==> src/rtl/counter_uart_reporter.sv <==
// Snapshots the stopwatch counter, converts it to 4 ASCII decimal digits by repeated subtraction and pushes the frame into the UART TX FIFO.
// Latency: 3..30 conversion cycles, then one byte per cycle; stalls while i_tx_full is high. Optional REPORT_FLAGS_EN appends run/direction flags.
module counter_uart_reporter (
  input  logic        clk,
  input  logic        rst,
  input  logic [13:0] i_counter,
  input  logic        i_enable,
  input  logic        i_mode,
  input  logic        i_req,
  input  logic        i_tx_full,
  output logic        o_tx_push,
  output logic [7:0]  o_tx_data,
  output logic        o_busy
);

  typedef enum logic [2:0] {
    IDLE,
    CONV_1000,
    CONV_100,
    CONV_10,
    SEND
  } state_t;

`ifdef REPORT_FLAGS_EN
  localparam logic [3:0] LAST_IDX = 4'd8;
`else
  localparam logic [3:0] LAST_IDX = 4'd5;
`endif

  state_t      state;
  logic [13:0] rem;
  logic [3:0]  d3, d2, d1, d0;
  logic [3:0]  idx;
  logic [7:0]  frame_byte;
  logic [13:0] counter_sat;

`ifdef REPORT_FLAGS_EN
  logic snap_enable;
  logic snap_mode;
`else
  logic unused_flags;
  assign unused_flags = i_enable ^ i_mode;
`endif

  assign counter_sat = (i_counter > 14'd9999) ? 14'd9999 : i_counter;

  always_ff @(posedge clk) begin
    if (rst) begin
      state <= IDLE;
      rem   <= 14'd0;
      d3    <= 4'd0;
      d2    <= 4'd0;
      d1    <= 4'd0;
      d0    <= 4'd0;
      idx   <= 4'd0;
`ifdef REPORT_FLAGS_EN
      snap_enable <= 1'b0;
      snap_mode   <= 1'b0;
`endif
    end else begin
      case (state)
        IDLE: begin
          if (i_req) begin
            rem   <= counter_sat;
            d3    <= 4'd0;
            d2    <= 4'd0;
            d1    <= 4'd0;
            d0    <= 4'd0;
`ifdef REPORT_FLAGS_EN
            snap_enable <= i_enable;
            snap_mode   <= i_mode;
`endif
            state <= CONV_1000;
          end
        end
        CONV_1000: begin
          if (rem >= 14'd1000) begin
            rem <= rem - 14'd1000;
            d3  <= d3 + 4'd1;
          end else begin
            state <= CONV_100;
          end
        end
        CONV_100: begin
          if (rem >= 14'd100) begin
            rem <= rem - 14'd100;
            d2  <= d2 + 4'd1;
          end else begin
            state <= CONV_10;
          end
        end
        CONV_10: begin
          if (rem >= 14'd10) begin
            rem <= rem - 14'd10;
            d1  <= d1 + 4'd1;
          end else begin
            // remainder is now below 10, so it is the units digit
            d0    <= rem[3:0];
            idx   <= 4'd0;
            state <= SEND;
          end
        end
        SEND: begin
          if (!i_tx_full) begin
            idx <= idx + 4'd1;
            if (idx == LAST_IDX) state <= IDLE;
          end
        end
        default: state <= IDLE;
      endcase
    end
  end

  always_comb begin
    frame_byte = 8'h00;
    case (idx)
      4'd0: frame_byte = {4'h3, d3};
      4'd1: frame_byte = {4'h3, d2};
      4'd2: frame_byte = {4'h3, d1};
      4'd3: frame_byte = {4'h3, d0};
`ifdef REPORT_FLAGS_EN
      4'd4: frame_byte = 8'h20;
      4'd5: frame_byte = snap_enable ? 8'h53 : 8'h52;
      4'd6: frame_byte = snap_mode ? 8'h44 : 8'h55;
      4'd7: frame_byte = 8'h0D;
      4'd8: frame_byte = 8'h0A;
`else
      4'd4: frame_byte = 8'h0D;
      4'd5: frame_byte = 8'h0A;
`endif
      default: frame_byte = 8'h00;
    endcase
  end

  assign o_tx_push = (state == SEND) && !i_tx_full;
  assign o_tx_data = (state == SEND) ? frame_byte : 8'h00;
  assign o_busy    = (state != IDLE);

endmodule

==> config.mk <==
export PLATFORM = asap7
export DESIGN_NAME = counter_uart_reporter
export DESIGN_NICKNAME = d
export VERILOG_FILES = /design/src/rtl/counter_uart_reporter.sv
export SDC_FILE = /design/constraint.sdc
export NUM_CORES = 1
export LEC_CHECK = 0
export ABC_AREA = 1
export BUFFER_PORTS_ARGS = -buffer_cell BUFx2_ASAP7_75t_R
export CAP_MARGIN = 20
export CORE_ASPECT_RATIO = 0.75
export CORE_MARGIN = 1
export CORE_UTILIZATION = 40
export CORNER = WC
export CTS_CLUSTER_DIAMETER = 8
export DETAILED_ROUTE_END_ITERATION = 16
export SYNTH_ARGS = -nofsm -noshare
export SYNTH_HDL_FRONTEND = slang
export SYNTH_SLANG_ARGS = --single-unit
==> constraint.sdc <==
# times in ps, capacitances in fF
create_clock -name clk -period 850 [get_ports clk]
set_input_delay 127.5 -clock clk [delete_from_list [all_inputs] [get_ports clk]]
set_output_delay 127.5 -clock clk [all_outputs]
set_load 5 [all_outputs]
==> asap7_excerpts/config.mk <==
# Some lines of asap7/config.mk
# The design's config.mk overrides what is set with ?=.
export DONT_USE_CELLS          = *x1p*_ASAP7* *xp*_ASAP7*
export DONT_USE_CELLS          += SDF* ICG*
export IO_PLACER_H             ?= M4
export IO_PLACER_V             ?= M5
export MIN_ROUTING_LAYER       ?= M2
export MIN_CLK_ROUTING_LAYER   ?= M4
export MAX_ROUTING_LAYER       ?= M7
==> asap7_excerpts/tech.lef <==
# Some lines of asap7/lef/asap7_tech_1x_201209.lef
LAYER M1
  TYPE ROUTING ;
  DIRECTION VERTICAL ;
  PITCH 0.036 ;
  WIDTH 0.018 ;
END M1
LAYER M2
  TYPE ROUTING ;
  DIRECTION HORIZONTAL ;
  WIDTH 0.018 ;
  PITCH 0.045 0.036 ;
END M2
LAYER M3
  TYPE ROUTING ;
  DIRECTION VERTICAL ;
  PITCH 0.036 ;
  WIDTH 0.018 ;
END M3
LAYER M4
  TYPE ROUTING ;
  DIRECTION HORIZONTAL ;
  PITCH 0.048 ;
  WIDTH 0.024 ;
END M4
LAYER M5
  TYPE ROUTING ;
  DIRECTION VERTICAL ;
  PITCH 0.048 ;
  WIDTH 0.024 ;
END M5
LAYER M6
  TYPE ROUTING ;
  DIRECTION HORIZONTAL ;
  PITCH 0.064 ;
  WIDTH 0.032 ;
END M6
LAYER M7
  TYPE ROUTING ;
  DIRECTION VERTICAL ;
  PITCH 0.064 ;
  WIDTH 0.032 ;
  TYPE ROUTING ;
  DIRECTION VERTICAL ;
END M7
# Some lines of asap7/lef/asap7sc7p5t_28_R_1x_220121a.lef
SITE asap7sc7p5t
  CLASS CORE ;
  SIZE 0.054 BY 0.270 ;
END asap7sc7p5t
==> asap7_excerpts/setRC.tcl <==
# Some lines of asap7/setRC.tcl
# Resistance in kohm and capacitance in fF, per um of wire. Final timing uses extracted values instead.
set_layer_rc -layer M2 -resistance 4.62311E-02 -capacitance 1.84542E-01
set_layer_rc -layer M3 -resistance 3.63251E-02 -capacitance 1.53955E-01
set_layer_rc -layer M4 -resistance 2.03083E-02 -capacitance 1.89434E-01
set_layer_rc -layer M5 -resistance 1.93005E-02 -capacitance 1.71593E-01
set_layer_rc -layer M6 -resistance 1.18619E-02 -capacitance 1.76146E-01
set_layer_rc -layer M7 -resistance 1.25311E-02 -capacitance 1.47030E-01
set_wire_rc -signal -resistance 3.23151E-02 -capacitance 1.73323E-01
set_wire_rc -clock -resistance 5.13971E-02 -capacitance 1.44549E-01
==> asap7_excerpts/cells.lib <==
/* An excerpt, not the whole library; the values are those that the flow read. It holds, for a
   selection of cell families, the type with the most instances after synthesis (run 1). It also
   covers part of the worst setup path after synthesis (run 1). Delay tables are given for some arcs
   of that path, cut to the rows and columns near its slews and loads. Units and nominal conditions,
   the same in each file, are given once. Everything else is left out. */
/* asap7/lib/NLDM/asap7sc7p5t_AO_RVT_SS_nldm_211120.lib.gz */
library (asap7sc7p5t_AO_RVT_SS_nldm_211120) {
  delay_model : table_lookup;
  capacitive_load_unit (1,ff);
  leakage_power_unit : "1pW";
  time_unit : "1ps";
  voltage_unit : "1V";
  nom_temperature : 100;
  nom_voltage : 0.63;
  operating_conditions (PVT_0P63V_100C) {
    process : 1;
    temperature : 100;
    voltage : 0.63;
  }
  cell (AOI21x1_ASAP7_75t_R) {
    area : 0.11664;
    leakage_power () {
      value : 1808.77;
    }
    pin (Y) {
      direction : output;
      function : "(!A1 * !B) + (!A2 * !B)";
    }
    pin (A1) {
      direction : input;
      capacitance : 1.02945;
      rise_capacitance : 1.02081;
      fall_capacitance : 1.02945;
    }
    pin (A2) {
      direction : input;
      capacitance : 0.885352;
      rise_capacitance : 0.885352;
      fall_capacitance : 0.883103;
    }
    pin (B) {
      direction : input;
      capacitance : 1.06635;
      rise_capacitance : 1.06635;
      fall_capacitance : 1.06424;
    }
  }
}
/* asap7/lib/NLDM/asap7sc7p5t_INVBUF_RVT_SS_nldm_220122.lib.gz */
library (asap7sc7p5t_INVBUF_RVT_SS_nldm_211120) {
  lu_table_template (delay_template_7x7_x1) {
    variable_1 : input_net_transition;
    variable_2 : total_output_net_capacitance;
  }
  cell (BUFx2_ASAP7_75t_R) {
    area : 0.0729;
    pin (Y) {
      direction : output;
      function : "A";
      timing () {
        related_pin : "A";
        timing_sense : positive_unate;
        timing_type : combinational;
        cell_rise (delay_template_7x7_x1) {
          index_1 ("20, 40, 80, 160");
          index_2 ("2.88, 5.76");
          values ( \
            "35.1704, 44.8399", \
            "41.9959, 51.6744", \
            "52.3365, 62.1418", \
            "66.7068, 76.5867" \
          );
        }
      }
    }
    pin (A) {
      direction : input;
      capacitance : 0.5065;
      rise_capacitance : 0.5065;
      fall_capacitance : 0.506375;
    }
  }
  cell (BUFx3_ASAP7_75t_R) {
    area : 0.08748;
    pin (Y) {
      direction : output;
      function : "A";
      timing () {
        related_pin : "A";
        timing_sense : positive_unate;
        timing_type : combinational;
        cell_rise (delay_template_7x7_x1) {
          index_1 ("20, 40, 80");
          index_2 ("1.44, 2.88, 5.76");
          values ( \
            "27.1431, 30.8771, 37.5719", \
            "33.8486, 37.6256, 44.2903", \
            "43.5504, 47.4832, 54.324" \
          );
        }
      }
    }
    pin (A) {
      direction : input;
      capacitance : 0.587707;
      rise_capacitance : 0.587656;
      fall_capacitance : 0.587707;
    }
  }
  cell (INVx1_ASAP7_75t_R) {
    area : 0.04374;
    leakage_power () {
      value : 707.158;
    }
    pin (Y) {
      direction : output;
      function : "!A";
      timing () {
        related_pin : "A";
        timing_sense : negative_unate;
        timing_type : combinational;
        cell_rise (delay_template_7x7_x1) {
          index_1 ("40, 80, 160");
          index_2 ("1.44, 2.88, 5.76");
          values ( \
            "26.8262, 36.9058, 55.3468", \
            "36.0015, 49.924, 70.5385", \
            "47.861, 67.3146, 96.2208" \
          );
        }
      }
    }
    pin (A) {
      direction : input;
      capacitance : 0.578766;
      rise_capacitance : 0.578766;
      fall_capacitance : 0.578112;
    }
  }
}
/* asap7/lib/NLDM/asap7sc7p5t_SEQ_RVT_SS_nldm_220123.lib */
library (asap7sc7p5t_SEQ_RVT_SS_nldm_220123) {
  lu_table_template (delay_template_7x7) {
    variable_1 : input_net_transition;
    variable_2 : total_output_net_capacitance;
  }
  cell (DFFHQNx1_ASAP7_75t_R) {
    area : 0.2916;
    leakage_power () {
      value : 3148.24;
    }
    pin (QN) {
      direction : output;
      function : "IQN";
      timing () {
        related_pin : "CLK";
        timing_sense : non_unate;
        timing_type : rising_edge;
        cell_fall (delay_template_7x7) {
          index_1 ("5, 10");
          index_2 ("2.88, 5.76");
          values ( \
            "90.3294, 109.369", \
            "92.1511, 111.196" \
          );
        }
      }
    }
    pin (CLK) {
      direction : input;
      capacitance : 0.446638;
      rise_capacitance : 0.446567;
      fall_capacitance : 0.446638;
    }
    pin (D) {
      direction : input;
      capacitance : 0.524726;
      rise_capacitance : 0.524726;
      fall_capacitance : 0.518657;
    }
    ff (IQN,IQNN) {
      clocked_on : "CLK";
      next_state : "!D";
    }
  }
}
/* asap7/lib/NLDM/asap7sc7p5t_SIMPLE_RVT_SS_nldm_211120.lib.gz */
library (asap7sc7p5t_SIMPLE_RVT_SS_nldm_211120) {
  lu_table_template (delay_template_7x7_x1) {
    variable_1 : input_net_transition;
    variable_2 : total_output_net_capacitance;
  }
  cell (AND2x2_ASAP7_75t_R) {
    area : 0.08748;
    pin (Y) {
      direction : output;
      function : "(A * B)";
      timing () {
        related_pin : "B";
        timing_sense : positive_unate;
        timing_type : combinational;
        cell_rise (delay_template_7x7_x1) {
          index_1 ("20, 40, 80");
          index_2 ("2.88, 5.76");
          values ( \
            "38.5289, 48.544", \
            "44.7979, 54.791", \
            "54.1786, 64.3634" \
          );
        }
      }
    }
    pin (A) {
      direction : input;
      capacitance : 0.447496;
      rise_capacitance : 0.447496;
      fall_capacitance : 0.437154;
    }
    pin (B) {
      direction : input;
      capacitance : 0.490388;
      rise_capacitance : 0.489888;
      fall_capacitance : 0.490388;
    }
  }
  cell (AND3x1_ASAP7_75t_R) {
    area : 0.08748;
    pin (Y) {
      direction : output;
      function : "(A * B * C)";
      timing () {
        related_pin : "A";
        timing_sense : positive_unate;
        timing_type : combinational;
        cell_rise (delay_template_7x7_x1) {
          index_1 ("20, 40, 80, 160");
          index_2 ("0.72, 1.44");
          values ( \
            "36.3848, 42.2546", \
            "42.2451, 48.0964", \
            "51.2541, 57.2655", \
            "64.2065, 70.3738" \
          );
        }
      }
    }
    pin (A) {
      direction : input;
      capacitance : 0.548668;
      rise_capacitance : 0.547046;
      fall_capacitance : 0.548668;
    }
    pin (B) {
      direction : input;
      capacitance : 0.511133;
      rise_capacitance : 0.511133;
      fall_capacitance : 0.501984;
    }
    pin (C) {
      direction : input;
      capacitance : 0.510343;
      rise_capacitance : 0.510343;
      fall_capacitance : 0.499426;
    }
  }
  cell (NAND2x1_ASAP7_75t_R) {
    area : 0.08748;
    leakage_power () {
      value : 1019.9;
    }
    pin (Y) {
      direction : output;
      function : "(!A) + (!B)";
    }
    pin (A) {
      direction : input;
      capacitance : 0.924899;
      rise_capacitance : 0.924899;
      fall_capacitance : 0.89242;
    }
    pin (B) {
      direction : input;
      capacitance : 0.924444;
      rise_capacitance : 0.924352;
      fall_capacitance : 0.924444;
    }
  }
  cell (NOR2x1_ASAP7_75t_R) {
    area : 0.08748;
    leakage_power () {
      value : 1352.53;
    }
    pin (Y) {
      direction : output;
      function : "(!A * !B)";
    }
    pin (A) {
      direction : input;
      capacitance : 0.940205;
      rise_capacitance : 0.913092;
      fall_capacitance : 0.940205;
    }
    pin (B) {
      direction : input;
      capacitance : 0.955654;
      rise_capacitance : 0.955654;
      fall_capacitance : 0.953931;
    }
  }
}
# Cells and area after synthesis (run 1), for the excerpt's cell types
# synth_cells_by_type
lib_cell	count	area_um2
NAND2x1	56	4.899
INVx1	55	2.406
AOI21x1	49	5.715
NOR2x1	49	4.287
DFFHQNx1	37	10.789
AND2x2	27	2.362
AND3x1	12	1.050
BUFx2	10	0.729
BUFx3	8	0.700
other types (26)	168	20.704
all cells	471	53.640

# Worst setup path after synthesis (run 1), arc by arc
# Ideal clock, no wire load.
# synth_path_start
kind	reg2out
launch_clk_at_ps	0.0
# synth_arcs
lib_cell	pins	edges	in_slew_ps	load_fF	arc_delay_ps
DFFHQNx1	CLK->QN	rise->fall	0.0	5.08	103.0
INVx1	A->Y	fall->rise	75.3	2.14	41.5
AND3x1	A->Y	rise->rise	50.1	0.59	43.4
BUFx3	A->Y	rise->rise	20.2	5.67	37.4
AND2x2	B->Y	rise->rise	33.0	5.51	51.7
BUFx2	A->Y	rise->rise	46.4	5.00	50.8
# synth_path_end
arrival_ps	327.9
required_ps	722.5
path_slack_ps	394.6

==> run_results.csv, run 1 <==
group,metric,value,unit
synth,yosysSeqAreaShare,0.2011,
place,routabilityCongestion,0.5860,
final_layout,final_cell_mix,"NAND2x1 (56), INVx1 (55), NOR2x1 (49), AOI21x1 (49), DFFHQNx1 (37)",
place,dpl.hpwl,858.2,um
synth,netlist_area,53.64,um2
power,p_sw,172.5,uW
power,pwr-share-comb,0.666,
synth,synthTopCellsByArea,"DFFHQNx1 (20%), AOI21x1 (11%), NAND2x1 (9.1%)",
power,p_clk_frac,0.092,
sta,slew_violations,0,
final_layout,syn_to_final_growth,4.430,%
synth,synth_area_leader_cell,"DFFHQNx1",
power,p_total,319.9,uW
clock_network,cts_tree,"done",
synth,synth_cells,471,
global_routing,grt_pass1_vias,3602,
clock_network,cts_setup_buffers,0,
sta,clock.fmax,1664,MHz
worst_setup_path,reg2reg_slack,249,ps
die,dieWidth,15.37,um
synth,synth.top_cell.area_share,0.2011,
sta,tightest_slew,245.0,ps
place,dp_slack,266.5,ps
global_routing,overflow,0,
worst_setup_path,critical_path_required,924,ps
clock_network,h-tree-depth,2,
die,rows,36,
sta,setup_viol,0,
clock_network,clockBufferDepth,2,
clock_network,ctsHoldBuffers,0,
worst_setup_path,cp-start-kind,"flip-flop",
clock_network,clock_latency,84,ps
worst_setup_path,rr_worst_depth,7,
global_routing,grt_max_degree,24,
global_routing,grt_usage,0.07486,
power,p_per_area,5711,nW/um2
sta,fin_setup_tns,0,ps
detailed_routing,first_pass_iters,3,
synth,ys_types,35,
sta,worst_slack,249.2,ps
detailed_routing,wl_per_cell,1.951,um
clock_network,cts.sinks,37,
min_path,hp-class,"primary input to flip-flop",
die,ios,30,
detailed_routing,postRouteAntennaNets,0,
sta,maxSlewHeadroom,0.2345,
min_path,hold_depth,3,
clock_network,root_buffer,"BUFx4",
final_layout,n_antenna_cell,0,
clock_network,cts_made_buffers,5,
place,numPortBuffers,25,
clock_network,post_cts_resized,0,
power,seq_power_share,0.242,
sta,finalCritPeriodShare,0.7069,
die,core-area,129.6,um2
final_layout,final_nets,500,
power,leakagePower,0.6507,uW
power,p_int,146.7,uW
power,irDropWorstVdd,1.531,mV
sta,fin_crit,600.8,ps
detailed_routing,drc,0,
worst_setup_path,crit_arrival,675,ps
sta,hold_viol,0,
power,switching_share,0.5392,
detailed_routing,drt_iter0_markers,78,
detailed_routing,num_vias,3709,
die,dieHeight,12.03,um
die,start_util,0.4137,
final_layout,final_util,0.4321,
run_status,status,"finished clean",
final_layout,drive_above_1_share,0.2703,
die,die-area,184.9,um2
global_routing,grt_pass1_wl,1787,um
run,maxCapViolations,0,
detailed_routing,vias_per_cell,6.707,
synth,avgSynthCellArea,0.1139,um2
worst_setup_path,worstPathMaxFanout,13,
sta,clock_skew,6.245,ps
synth,synth.ff_latch_count,37,
sta,grt_setup_unrepaired,"no",
final_layout,final_common_cell,"NAND2x1",
worst_setup_path,critical_path_class,"flip-flop to flip-flop",
worst_setup_path,end_kind,"flip-flop",
detailed_routing,wl,1079,um
synth,ys_warn_count,1,
clock_network,clkSlewWorstSetupHoldPaths,41,ps
## final timing paths
kind                                            start                  end
worst max register to register  state[0]$_SDFFE_PP0P_  rem[8]$_SDFFE_PP0P_
worst max-delay path            state[0]$_SDFFE_PP0P_  rem[8]$_SDFFE_PP0P_
worst min-delay path                        i_tx_full  idx[1]$_SDFFE_PP0P_
worst min register to register    rem[0]$_SDFFE_PP0P_   d0[0]$_SDFFE_PP0P_
## critical path, stage by stage, from the launching register on
cell and delay (ps):
DFFHQNx1 130, NAND2x2 33, NOR2x1 118, INVx1 131
OAI21x1 56, NOR2x2 61, NAND2x1 38, AOI21x1 18
## synthesized netlist by cell type, drive strengths merged
library cell / count
AOI22: 1
OA21: 21
AND2: 27
NOR2: 62
TIELO: 1
OR3: 10
BUF: 25
NAND2: 69
XOR2: 10
OAI21: 35
AOI21: 49
OA211: 2
AND4: 1
AO221: 4
AO21: 22
AOI211: 5
AND3: 13
DFFHQN: 37
OAI22: 2
NAND3: 9
INV: 63
NOR3: 2
OR4: 1
## cells by family after synthesis
kind of cell | after synthesis | synth area share
AND/OR/NAND/NOR | 194 | 0.3629
AO/OA/AOI/OAI | 141 | 0.2982
XOR/XNOR | 10 | 0.02990
other | 1 | 0.0008154
buffers and inverters | 88 | 0.1071
flip-flops | 37 | 0.2011
## power by group through the flow
stage / sequential (uW) / combinational (uW) / clock, uW
3_3_place_gp: 79.2 / 212 / 0
2_1_floorplan: 69.2 / 213 / 0
3_5_place_dp: 79.3 / 213 / 0
6_report: 77.4 / 213 / 29.4
4_1_cts: 77.5 / 214 / 29.8
5_1_grt: 78.8 / 225 / 31.1
## state kept, by name, indices dropped and copies added, names as in the netlist
name   cells
rem       14
state      3
d1         4
idx        4
d0         4
d2         4
d3         4
## area by class of cell
class / instances / area, um2
Tap cell: 72 / 2.100
Tie cell: 2 / 0.08748
Sequential cell: 37 / 10.79
Multi-Input combinational cell: 345 / 37.06
Timing Repair Buffer: 26 / 1.895
Clock inverter: 2 / 0.3937
Clock buffer: 6 / 0.7144
Inverter: 63 / 2.974
Fill cell: 696 / 73.63
## per-stage QoR
stage,hold WS [ps],instances,instance area [um2]
4_1_cts,80.07,553,56.02
2_1_floorplan,98.70,472,53.68
5_1_grt,79.17,553,56.02
3_3_place_gp,102.4,545,54.91
6_report,79.81,553,56.02
3_5_place_dp,102.4,545,54.91
## metal layers
metal	up-vias	part of all wire	global-route usage	routed length, um
M1	1535	-	-	-
M2	2020	0.45	0.1924	490
M3	134	0.47	0.1425	511
M4	20	0.057	0.01806	61
M5	0	0.015	0.01059	16
M6	0	0	0	0
M7	-	0	0	0
No activity file was read; power rests on OpenSTA's default activity.
==> run 2: changes to the inputs <==
- clock period: 850 -> 530 ps (I/O delays scaled with it)
==> run_results.csv, run 2 (synthesis results as in run 1) <==
group,metric,value,unit
worst_setup_path,crit_path_max_incr_delay,106,ps
global_routing,top_usage_layer,"M2",
worst_setup_path,crit_buf_inv,2,
power,p_sw,282.0,uW
worst_setup_path,cpMostUsedCell,"BUFx3",
clock_network,cts_made_buffers,5,
worst_setup_path,end_kind,"output port",
sta,slew_violations,0,
sta,setup_viol,0,
min_path,hp-class,"primary input to flip-flop",
final_layout,final_common_cell,"NAND2x1",
detailed_routing,drc,0,
final_layout,n_antenna_cell,0,
sta,hold_viol,0,
die,dieHeight,12.03,um
global_routing,grt_usage,0.07728,
clock_network,h-tree-depth,2,
die,start_util,0.4137,
detailed_routing,drt-m2-wl,497,um
clock_network,clockBufferDepth,2,
final_layout,largest_reg_flops,14,
sta,finalCritPeriodShare,0.9716,
global_routing,grt_use_m3,0.1463,
clock_network,ctsHoldBuffers,0,
power,p_clk_frac,0.106,
worst_setup_path,critical_path_required,451,ps
sta,maxSlewHeadroom,0.3528,
clock_network,cts_tree,"done",
final_layout,top_register,"rem",
power,seq_power_share,0.215,
die,rows,36,
clock_network,clock_latency,85,ps
place,dp_slack,35.11,ps
global_routing,grtUsagem2,0.1950,
global_routing,grt_pass1_vias,3704,
global_routing,overflow,0,
global_routing,grt_max_degree,18,
worst_setup_path,crit_arrival,435,ps
worst_setup_path,critical_path_class,"flip-flop to output port",
place,placed_area,56.63,um2
power,switching_share,0.5225,
worst_setup_path,worstPathMaxFanout,3,
final_layout,final_cell_mix,"NAND2x1 (55), INVx1 (54), AOI21x1 (49)",
clock_network,clkSlewWorstSetupHoldPaths,38,ps
detailed_routing,wl,1134,um
sta,clock.fmax,1942,MHz
final_layout,nFillCells,701,
worst_setup_path,timing.critical_path.cells,"BUFx3 > NAND2x2 > NOR2x1 > AO21x1 > AO221x1 > OA21x2 > BUFx3",
global_routing,m4_usage,0.01958,
final_layout,final_nets,529,
place,numPortBuffers,25,
detailed_routing,num_vias,3965,
worst_setup_path,path_delay_family,"compound AO/OA/AOI/OAI gates",
die,die-area,184.9,um2
sta,tightest_slew,207.1,ps
die,ios,30,
global_routing,grt_pass1_wl,1814,um
worst_setup_path,cpMaxStageDelayCell,"DFFHQNx1",
detailed_routing,wl_m3,536,um
power,pwr-share-comb,0.679,
sta,worst_slack,15.03,ps
detailed_routing,wl_per_cell,1.948,um
detailed_routing,postRouteAntennaNets,0,
power,leakagePower,0.7103,uW
clock_network,root_buffer,"BUFx4",
detailed_routing,first_pass_iters,3,
detailed_routing,drt_iter0_markers,54,
final_layout,drive_above_1_share,0.3176,
power,p_per_area,9230,nW/um2
power,irDropWorstVdd,2.175,mV
sta,fin_crit,515.0,ps
worst_setup_path,cp-start-kind,"flip-flop",
final_layout,syn_to_final_growth,8.997,%
die,core-area,129.6,um2
run,maxCapViolations,0,
place,dpl.hpwl,902.3,um
sta,clock_skew,5.740,ps
detailed_routing,vias_per_cell,6.813,
clock_network,cts.sinks,37,
final_layout,design_area,58.47,um2
power,p_int,257.0,uW
die,dieWidth,15.37,um
detailed_routing,m4_length,79,um
place,routabilityCongestion,0.5972,
run_status,status,"finished clean",
-- run 2: path summary, 6_finish.rpt --
kind                                     startpoint  slack, ps                   to  depth (start not counted)
worst max-delay path            idx[0]$_SDFFE_PP0P_         15         o_tx_data[2]                          7
worst max register to register  rem[9]$_SDFFE_PP0P_         26  rem[9]$_SDFFE_PP0P_                          9
worst min register to register  rem[0]$_SDFFE_PP0P_        104   d0[0]$_SDFFE_PP0P_                          2
worst min-delay path                      i_tx_full         32  idx[1]$_SDFFE_PP0P_                          3
-- run 2: timing repair --
action / 4_1_cts / 5_1_grt
pin swaps: 0 / 1
resized for setup: 0 / 5
setup endpoints to repair: 4 / 4
setup buffers: 5 / 2
hold endpoints to repair: 0 / 0
-- run 2: power groups by stage --
| stage | combinational, uW | clock [uW] | sequential [uW] |
|---|---|---|---|
| 2_1_floorplan | 342 | 0 | 111 |
| 6_report | 367 | 56.9 | 116 |
| 3_5_place_dp | 365 | 0 | 119 |
| 3_3_place_gp | 363 | 0 | 119 |
| 4_1_cts | 367 | 57.9 | 116 |
| 5_1_grt | 384 | 60.0 | 117 |
-- run 2: final cells by class --
cell class | count | area (um2) | area share
Clock inverter | 1 | 0.07290 | 0.001247
Inverter | 63 | 2.989 | 0.05112
Sequential cell | 37 | 10.79 | 0.1845
Timing Repair Buffer | 55 | 4.184 | 0.07157
Tap cell | 72 | 2.100 | 0.03591
Multi-Input combinational cell | 345 | 37.18 | 0.6359
Clock buffer | 7 | 1.064 | 0.01820
Tie cell | 2 | 0.08748 | 0.001496
-- run 2: metal layers --
layer  up-vias  share of wire
M7           -              0
M5           0          0.018
M4          20          0.070
M1        1593              -
M3         154           0.47
M2        2198           0.44
M6           0              0
-- run 2: per-stage QoR --
step | TNS [ps] | hold WS (ps) | util | total power (uW) | cells
2_1_floorplan | 0 | 97.58 | - | 452.7 | 472
3_3_place_gp | 0 | 103.7 | 0.4368 | 481.9 | 567
3_5_place_dp | 0 | 105.2 | 0.4368 | 484.3 | 567
4_1_cts | 0 | 30.40 | 0.4486 | 540.8 | 580
5_1_grt | -6.571 | 28.12 | 0.4510 | 561.4 | 582
6_report | 0 | 32.23 | 0.4510 | 539.6 | 582
-- run 2: worst register-to-register path, stage delays in order, from the launching register on --
cell and delay (ps):
DFFHQNx1 127, NOR2x1 52, NAND2x2 42, OAI21x1 31
OAI21x1 26, AOI21x1 27, NAND2x2 87, BUFx3 63
NAND2x2 13, AOI21x1 18
==> run 3: changes to the inputs <==
- PLACE_DENSITY: not set -> 0.65
==> run_results.csv, run 3 (synthesis results as in run 1) <==
group,metric,value,unit
final_layout,top_register,"rem",
global_routing,grt_max_degree,14,
die,start_util,0.4137,
detailed_routing,first_pass_iters,4,
detailed_routing,wl,1078,um
run_status,status,"finished clean",
worst_setup_path,path_delay_family,"compound AO/OA/AOI/OAI gates",
sta,slew_violations,0,
power,irDropWorstVdd,2.446,mV
sta,clock.fmax,1950,MHz
place,numPortBuffers,25,
global_routing,grt_usage,0.07382,
sta,finalCritPeriodShare,0.9676,
min_path,min_to,"idx[1]$_SDFFE_PP0P_",
power,p_per_area,9026,nW/um2
clock_network,root_buffer,"BUFx4",
sta,maxSlewHeadroom,0.3692,
clock_network,h-tree-depth,2,
worst_setup_path,crit_arrival,433,ps
die,ios,30,
sta,grt_setup_unrepaired,"no",
min_path,hp-class,"primary input to flip-flop",
sta,holdWs,33.98,ps
final_layout,nFillCells,659,
final_layout,syn_to_final_growth,8.969,%
sta,hold_viol,0,
sta,setup_viol,0,
clock_network,cts_made_buffers,5,
worst_setup_path,worstPathMaxFanout,5,
min_path,holdCritStartpoint,"i_tx_full",
clock_network,clock_latency,82,ps
clock_network,cts_tree,"done",
detailed_routing,wl_per_cell,1.843,um
die,die-area,184.9,um2
worst_setup_path,cpMaxStageDelayCell,"DFFHQNx1",
sta,clock_skew,6.416,ps
die,rows,36,
clock_network,clkSlewWorstSetupHoldPaths,33,ps
worst_setup_path,end_kind,"output port",
worst_setup_path,rr_startpoint,"state[0]$_SDFFE_PP0P_",
final_layout,largest_reg_flops,14,
clock_network,clockBufferDepth,2,
die,dieWidth,15.37,um
sta,fin_crit,512.8,ps
global_routing,overflow,0,
sta,fin_setup_tns,0,ps
power,leakagePower,0.7089,uW
worst_setup_path,r2r_end,"rem[4]$_SDFFE_PP0P_",
detailed_routing,postRouteAntennaNets,0,
detailed_routing,num_vias,4010,
worst_setup_path,critical_path_class,"flip-flop to output port",
worst_setup_path,critical_path_required,451,ps
worst_setup_path,rr_worst_depth,9,
detailed_routing,drt_iter0_markers,87,
die,core-area,129.6,um2
global_routing,grt_pass1_vias,3641,
worst_setup_path,crit_path_max_incr_delay,99,ps
die,dieHeight,12.03,um
worst_setup_path,timing.critical_path.cells,"BUFx6f > NAND2x1 > NOR2x1 > AO21x1 > AO221x1 > OA21x2 > BUFx2",
worst_setup_path,reg2reg_slack,37,ps
clock_network,ctsHoldBuffers,0,
min_path,hold_depth,3,
run,maxCapViolations,0,
detailed_routing,drc,0,
final_layout,drive_above_1_share,0.3197,
sta,tightest_slew,201.9,ps
final_layout,final_nets,534,
final_layout,n_antenna_cell,0,
final_layout,final_cell_mix,"NAND2x1 (55), BUFx2 (55), INVx1 (54)",
clock_network,cts.sinks,37,
detailed_routing,vias_per_cell,6.855,
worst_setup_path,cp-start-kind,"flip-flop",
place,dpl.hpwl,883.4,um
place,routabilityCongestion,0.5841,
global_routing,grt_pass1_wl,1754,um
worst_setup_path,crit_buf_inv,2,
==> run 3: changes by cell type in the layout (fill, tap and decap cells not counted) <==
cell / change
BUFx5: +1
BUFx3: -6
BUFx24: -1
NOR2x1: +1
BUFx10: +1
BUFx6f: +2
NOR2x2: -1
INVx3: -1
BUFx4f: -1
BUFx2: +8
==> run 3: timing repair <==
| item | CTS | global route |
|---|---|---|
| setup buffers | 4 | 5 |
| pin swaps | 1 | 1 |
| gates resized for setup | 0 | 2 |
| endpoints found under the setup margin | 5 | 4 |
==> run 3: report_power, final <==
part           total [uW]  switching [uW]  internal, uW
Sequential            116            23.6          91.9
Combinational         371             234           136
Clock                41.1            21.6          19.6
==> run 3: routing by layer <==
layer	GRT usage	wire [um]
M5	0.01941	31
M6	0	0
M2	0.1941	472
M7	0	0
M3	0.1326	491
M4	0.01458	82
==> run 3: area by class of cell <==
type                    instances  area, um2  area share
repair buffers                 60      4.651     0.07957
multi-input cells             345      37.12      0.6351
well taps                      72      2.100     0.03592
tie cells                       2    0.08748    0.001497
clock buffers                   6     0.7144     0.01222
inverters                      63      2.989     0.05113
flip-flops and latches         37      10.79      0.1846
==> run 3: worst max-delay path by stage <==
stage                               start            endpoint  slack (ps)  cells past startpoint
detailed placement  state[2]$_SDFFE_PP0P_  d1[1]$_SDFFE_PP0P_          41                      7
global placement    state[2]$_SDFFE_PP0P_  d1[1]$_SDFFE_PP0P_          47                      7
floorplan           state[0]$_SDFFE_PP0P_  d1[1]$_SDFFE_PP0P_          75                     10
global route          idx[2]$_SDFFE_PP0P_        o_tx_data[3]         0.6                      6
finish                idx[1]$_SDFFE_PP0P_        o_tx_data[2]          17                      7
CTS                   idx[0]$_SDFFE_PP0P_        o_tx_data[3]         0.6                      6
==> run 3: worst reg2reg max path: cells and delay by family, from the launching register on <==
kind,cells,stage delay (ps)
simple gates,2,133
flops,1,126
compound gates,4,98
buf+inv,3,112
==> run 3: per-stage QoR <==
step | utilization | instances | area (um2) | total power, uW | setup WS, ps
after CTS | 0.4468 | 580 | 57.93 | 527.5 | 0.5814
final | 0.4509 | 585 | 58.45 | 527.6 | 17.16
after global routing | 0.4509 | 585 | 58.45 | 549.6 | 0.6191
after floorplan | - | 472 | 53.68 | 452.7 | 74.81
after global placement | 0.4385 | 570 | 56.85 | 484.8 | 47.14
after detailed placement | 0.4385 | 570 | 56.85 | 487.0 | 40.57
